<file path="src/rtl/reg_file.sv">
// 32x32 CPU register file: two combinational read ports, one clocked write port, r0 hardwired to zero.
// Optional macro REGFILE_BYPASS_EN forwards same-cycle write data to a matching read port.
module reg_file #(
    parameter int WIDTH  = 32,
    parameter int ADDR_W = 5
) (
    input  logic              clk,
    input  logic              rst,
    input  logic [ADDR_W-1:0] raddr1,
    input  logic [ADDR_W-1:0] raddr2,
    output logic [WIDTH-1:0]  rdata1,
    output logic [WIDTH-1:0]  rdata2,
    input  logic              we,
    input  logic [ADDR_W-1:0] waddr,
    input  logic [WIDTH-1:0]  wdata
);

    localparam int DEPTH = 2 ** ADDR_W;

    logic [WIDTH-1:0] mem_q [DEPTH];
    logic [WIDTH-1:0] mem_d [DEPTH];
    logic             wr_en;

    assign wr_en = we && !rst && (waddr != '0);

    // NOTE: every always_comb output gets a default first so no path leaves it unassigned (no latch).
    always_comb begin
        mem_d = mem_q;
        if (wr_en) begin
            mem_d[waddr] = wdata;
        end
    end

    // NOTE: this memory is reset on purpose: the CPU relies on every register reading 0 after reset.
    // NOTE: state is updated with non-blocking assignments so all flops sample the same pre-edge values.
    always_ff @(posedge clk or posedge rst) begin
        if (rst) begin
            for (int i = 0; i < DEPTH; i++) begin
                mem_q[i] <= '0;
            end
        end else begin
            mem_q <= mem_d;
        end
    end

    always_comb begin
        rdata1 = '0;
        rdata2 = '0;
        if (raddr1 != '0) begin
            rdata1 = mem_q[raddr1];
`ifdef REGFILE_BYPASS_EN
            if (wr_en && (waddr == raddr1)) begin
                rdata1 = wdata;
            end
`endif
        end
        if (raddr2 != '0) begin
            rdata2 = mem_q[raddr2];
`ifdef REGFILE_BYPASS_EN
            if (wr_en && (waddr == raddr2)) begin
                rdata2 = wdata;
            end
`endif
        end
    end

endmodule

</file>
<file path="config.mk">
export PLATFORM = ihp-sg13g2
export DESIGN_NAME = reg_file
export DESIGN_NICKNAME = d
export VERILOG_FILES = /design/src/rtl/reg_file.sv
export SDC_FILE = /design/constraint.sdc
export NUM_CORES = 2
export LEC_CHECK = 0
export BUFFER_PORTS_ARGS = -buffer_cell sg13g2_buf_2
export CAP_MARGIN = 20
export CORE_ASPECT_RATIO = 1.2
export CORE_UTILIZATION = 50
export CTS_CLUSTER_SIZE = 4
export DETAILED_ROUTE_END_ITERATION = 10
export PLACE_DENSITY = 0.71
export SYNTH_ARGS = -nofsm -noshare
export SYNTH_HDL_FRONTEND = slang
export SYNTH_SLANG_ARGS = --single-unit
</file>
<file path="constraint.sdc">
create_clock -name clk -period 28.2 [get_ports clk]
set_clock_uncertainty 0.1 [all_clocks]
set_input_delay 5.64 -clock clk [delete_from_list [all_inputs] [get_ports clk]]
set_output_delay 5.64 -clock clk [all_outputs]
set_load 0.02 [all_outputs]
</file>
Yosys cells after proc, flatten, opt, wreduce, memory -nomap -nowiden --
Cells that the tools add are included.
Storage, ports and cells: input port bits 50, output and inout bits 64, bits in registers 1024, word-level logic and storage cells 57
Operators by class: mux-type cells 11, reduce and logical (&&, ||, !) cells 7, order comparisons 4, bitwise logic cells 3
Operators by type and width (count):
- bitwise mux 1024 bit | 1
- binary-select mux 32 bit (select 5 bit) | 2
- two-way mux 32 bit | 7
- demux 32 bit (select 5 bit) | 1
- greater-or-equal comparator 6 bit, second input constant | 3
- NOT 5 -> 6 bit | 3
- nonzero test 5 bit | 3
- < comparator 6 x 1 -> 1 bit, second input constant | 1
- logical AND 1 bit | 3
- zero test 1 bit | 1

Depth between registers and ports, before layout --
depth in word-level cells 6, mapped depth 9

Least setup slack after synthesis --
No wires, ideal clock.
path type in2out, start point input port raddr1[1], end point output port rdata1[14], buffers on the path 3, stages on the path 7, slack 15.924 ns, data arrival time 6.536 ns, cells stage by stage buf_4 > buf_8 > buf_4 > mux4_1 > mux2_1 > a22oi_1 > nand2_1
On the way: word-level cells in the longest chain between the ends 5, elaborated cells between the ends (all ways) 6, classes of those cells mux (4); bitwise (1); reduce/logical (1)
RTL lines:
- from (decl) | RTL line 9 | input logic [ADDR_W-1:0] raddr1,
- NOT 5 -> 6 bit (implied by the code) | RTL line 50 | rdata1 = mem_q[raddr1];
- binary-select mux 32 bit (select 5 bit) | RTL line 50
- two-way mux 32 bit (implied by the code) (2 in a row) | RTL line 50
- two-way mux 32 bit (*) | RTL line 49 | if (raddr1 != '0) begin
- to (decl) | RTL line 11 | output logic [WIDTH-1:0] rdata1,
Mark *: on every way between the ends. The rest lies on a longest branch, timed or not. The select of a mux whose other input is x is not followed.

Worst setup path in the final report --
start point input port raddr1[0], end point output port rdata1[26]
Same word-level chain as after synthesis.

==> results.txt <==
* Result of the run: complete, but fails checks
- The final reports fail on fanout limit.
- The root buffer cell chosen for the clock tree is sg13g2_buf_16.
- Wire segments on Metal3 add up to 108000 um in the final route.
- Clock Latency Late Sink: 430 ps
- The cell count after synthesis came out at 3690.
- For the pin with the worst max-slew slack, the measured transition is 1210 ps.
- Unique cell type count in the Yosys netlist: 32
* CTS Hold Buffers Added: 0
* Time the worst path needs with I/O delays and setup: 15010 ps
* Cell row count: 129
- STA puts the critical path data arrival time at 9270 ps.
- Synthesis inferred 992 register bits.
- Entering global routing, the biggest net connects 17 pins.
- Comb pwr share: ~8.4%
- Before antenna repair, the detailed router went through 5 iterations.
- Nets in the synthesized netlist: 3740
- For this run, the register share of the synthesized area comes to 48.1%.
* Core region area: 0.200 mm^2
- The routed layout has 35400 vias.
* Maximum clock insertion buffer count: 4
* Global-route usage over all layers: 12.6%
- Worst slew margin relative to its limit: 51.8%
- Total net switching power: 888 uW
- Clock-pin slew was measured on the worst setup and hold paths at 20 ps.
* Final cell count without fillers: around 4400
* Routed via count divided by cell count: 8.13
- Data on the critical path is required at its endpoint by 22460 ps.
* Number of antenna violations at the first check in global routing: 5
- Together, buffers and inverters on the worst path number 11.
- Leakage power: 6420 nW
- In this run the power density over the cells is 44.1 mW/mm^2.
- Floorplan die area: 0.235 mm^2
* CTS tree: built
- Net switching is 17.6% of the power.
- TritonCTS created 329 clock buffers.
- For this configuration, the core starts out at a cell density of 50.5%.
- Clock network fraction of total power: 46.9%
* Horizontal extent of the die: between 400 and 500 um
- The max-slew violation count is 0.
* Uppermost layer routed: Metal5
* Count of warnings emitted by yosys: 1
- Cell-by-cell listing of the critical path: buf_2 -> buf_1 -> buf_1 -> buf_1 -> buf_1 -> buf_1 -> buf_1 -> buf_1 -> buf_1 -> buf_1 -> mux4_1 -> mux2_1 -> a22oi_1 -> nand2_1 -> buf_2
* Final worst-path cycle share: 53.2%
- Setup repair after global routing left no endpoint under its margin.
- Yosys top cell by area: sg13g2_dfrbpq_1
- Adding up every negative setup slack in the final design gives 0 ps.
- For this run, the slowest stage of the critical path takes 350 ps.
- Type of the tightest min-delay check: reg -> reg
- Of all nets on the critical path, the largest fanout is 8.
- The worst setup path is of the in -> out kind.
- Mean post-synth cell area: approximately 27 um^2
* Peak Freq: 66.6 MHz
- Final core utilization: 57.1%
* Share of total power in sequential cells: approximately 45%
- Fill cells in the final layout number 9237.
* Multi-input logic area: about 0.044 mm^2
* Biggest registers after layout: mem_q (992)
* Family with the most delay on the worst path: buffers and inverters
- For this floorplan the total number of well-tap instances is 0.
* Commonest cells after routing, fill and taps aside: 1220 x sg13g2_mux2_1, 992 x sg13g2_dfrbpq_1, 680 x sg13g2_buf_1
- Clock tree sinks: around 990
* Wire length of the first global-routing pass: 334000 um
* Setup crit start kind: primary input
- After detailed routing, the average wire length per cell comes to 53.9 um.
- The final number of hold-violating endpoints came to 0.
* Worst VDD drop: 1020 uV
- The number of max-fanout violations in the final report was 1.
- Synth-to-Final Area Change: 13.1%
- Summed over all layers, the routed wires come to ~230000 um.
- At the end of the flow, the number of nets in the layout was between 4000 and 5000.
- Number of nets still failing antenna checks after routing: 0
- Most frequent CP cell: sg13g2_buf_1
- Half-perimeter wire length after placement: roughly 170000 um
* Final Wtd Congestion: 0.477
- Leaving out fill and tap cells, the most frequent cell in the layout is sg13g2_mux2_1.
- During placement, the flow inserted port buffers numbering 113.
* H-tree level count: 6
- Die height: around 530 um
- The synthesized design devotes to its leading area cell type 48.1% of total area.
- Summed over all nets, wire length on Metal4 after detailed routing comes to 8770 um.
- Leading cell types by total area after synthesis: sg13g2_dfrbpq_1 48%, sg13g2_mux2_1 22%, sg13g2_mux4_1 16%
- In this run the count of I/O pins placed on the die edge is between 100 and 150.
* Sequential cell area: 0.0486 mm^2
- The slowest stage of the critical path belongs to the cell sg13g2_buf_1.
* Max_cap viols: 0
- Setup violations remaining at the end of the flow were counted as 0.
* Internal Dissipation: 4.14 mW
* Number of DRC violations after detailed routing: 0
- The register with the most flip-flops in the layout has 992 of them.
- STA classifies the critical path endpoint as an output port.
- After the first detailed-routing iteration, the DRC count stood at approximately 2300.
- The number of global-route vias before repair was 36900.
- GRT overflow: 0
- Post-placement cell count: 4010
- Fraction of layout instances using a drive strength above 1: a little under an eighth
* Quantity of gates resized following cts: 0
- Register containing the most flip-flops in the final layout: mem_q
- The synthesized netlist occupies a cell area of 0.101 mm^2.
* Post-CTS Setup Inserts: 0
- Detailed-routing wirelength on Metal2: 117000 um
[cell usage after synthesis (all sizes together)]
| cell | number |
|---|---|
| mux2 | 1220 |
| dfrbpq | 992 |
| buf | 473 |
| mux4 | 434 |
| a22oi | 106 |
| nor2 | 98 |
| a221oi | 71 |
| nand2 | 61 |
| a21oi | 44 |
| o21ai | 42 |
| nand2b | 34 |
| nor3 | 29 |
| and2 | 21 |
| nor2b | 21 |
| inv | 19 |
| nand3 | 9 |
| nor4 | 9 |
| or2 | 3 |
| a21o | 1 |
| and3 | 1 |
| and4 | 1 |
| nand3b | 1 |
[cell type report]
cell class | instances | share of cell area, %
Sequential cell | 992 | 42.6
Multi-Input combinational cell | 2206 | 38.7
Clock buffer | 337 | 13.4
Timing Repair Buffer | 793 | 5.22
Inverter | 19 | 0.0922
Antenna cell | 3 | 0.0143
[worst paths after layout]
| check | cells after the start | to | slack [ps] | startpoint |
|---|---|---|---|---|
| min in group asynchronous | 2 | mem_q[233]$_DFFE_PP0P_ | 5540 | rst |
| max in group asynchronous | 9 | mem_q[943]$_DFFE_PP0P_ | 20510 | rst |
| setup / recovery | 15 | rdata1[26] | 13190 | raddr1[0] |
| hold reg to reg | 1 | mem_q[704]$_DFFE_PP0P_ | 230 | mem_q[704]$_DFFE_PP0P_ |
| setup reg to reg | 1 | mem_q[439]$_DFFE_PP0P_ | 27630 | mem_q[439]$_DFFE_PP0P_ |
| hold / removal | 1 | mem_q[704]$_DFFE_PP0P_ | 230 | mem_q[704]$_DFFE_PP0P_ |
[metrics by stage]
stage / total power [mW] / instance area, um^2 / setup slack (ps) / hold slack, ps
4_1_cts: 5.01 / 114000 / 13190 / 227
2_1_floorplan: 2.68 / 101000 / 5640 / 206
3_3_place_gp: 2.67 / 98900 / 13270 / 218
5_1_grt: 5.12 / 114000 / 12990 / 235
6_report: 5.03 / 114000 / 13190 / 225
3_5_place_dp: 2.67 / 98900 / 13220 / 220
[routing by layer]
metal	GRT usage (%)	vias to the layer above
Metal1	-	16700
Metal2	29.6	17700
Metal3	21.1	1013
Metal4	0.455	27
Metal5	0.0334	-
[power groups by stage]
| stage | combinational, mW | sequential, mW | clock [mW] |
|---|---|---|---|
| after global placement | 0.415 | 2.25 | 0 |
| after floorplan | 0.345 | 2.34 | 0 |
| after detailed placement | 0.419 | 2.26 | 0 |
| final | 0.425 | 2.25 | 2.36 |
| after global routing | 0.452 | 2.26 | 2.41 |
| after CTS | 0.423 | 2.25 | 2.34 |
[kinds of logic (layout without fill, tap and decap cells)]
logic type | after synthesis | count (layout) | synth area share [%]
AO/OA/AOI/OAI | 264 | 264 | 2.95
buffers and inverters | 492 | 1149 | 8.09
flip-flops | 992 | 992 | 48.1
multiplexers | 1654 | 1654 | 38.3
other | 0 | 3 | 0
AND/OR/NAND/NOR | 288 | 288 | 2.52
Power figures use the tool's default switching activity.
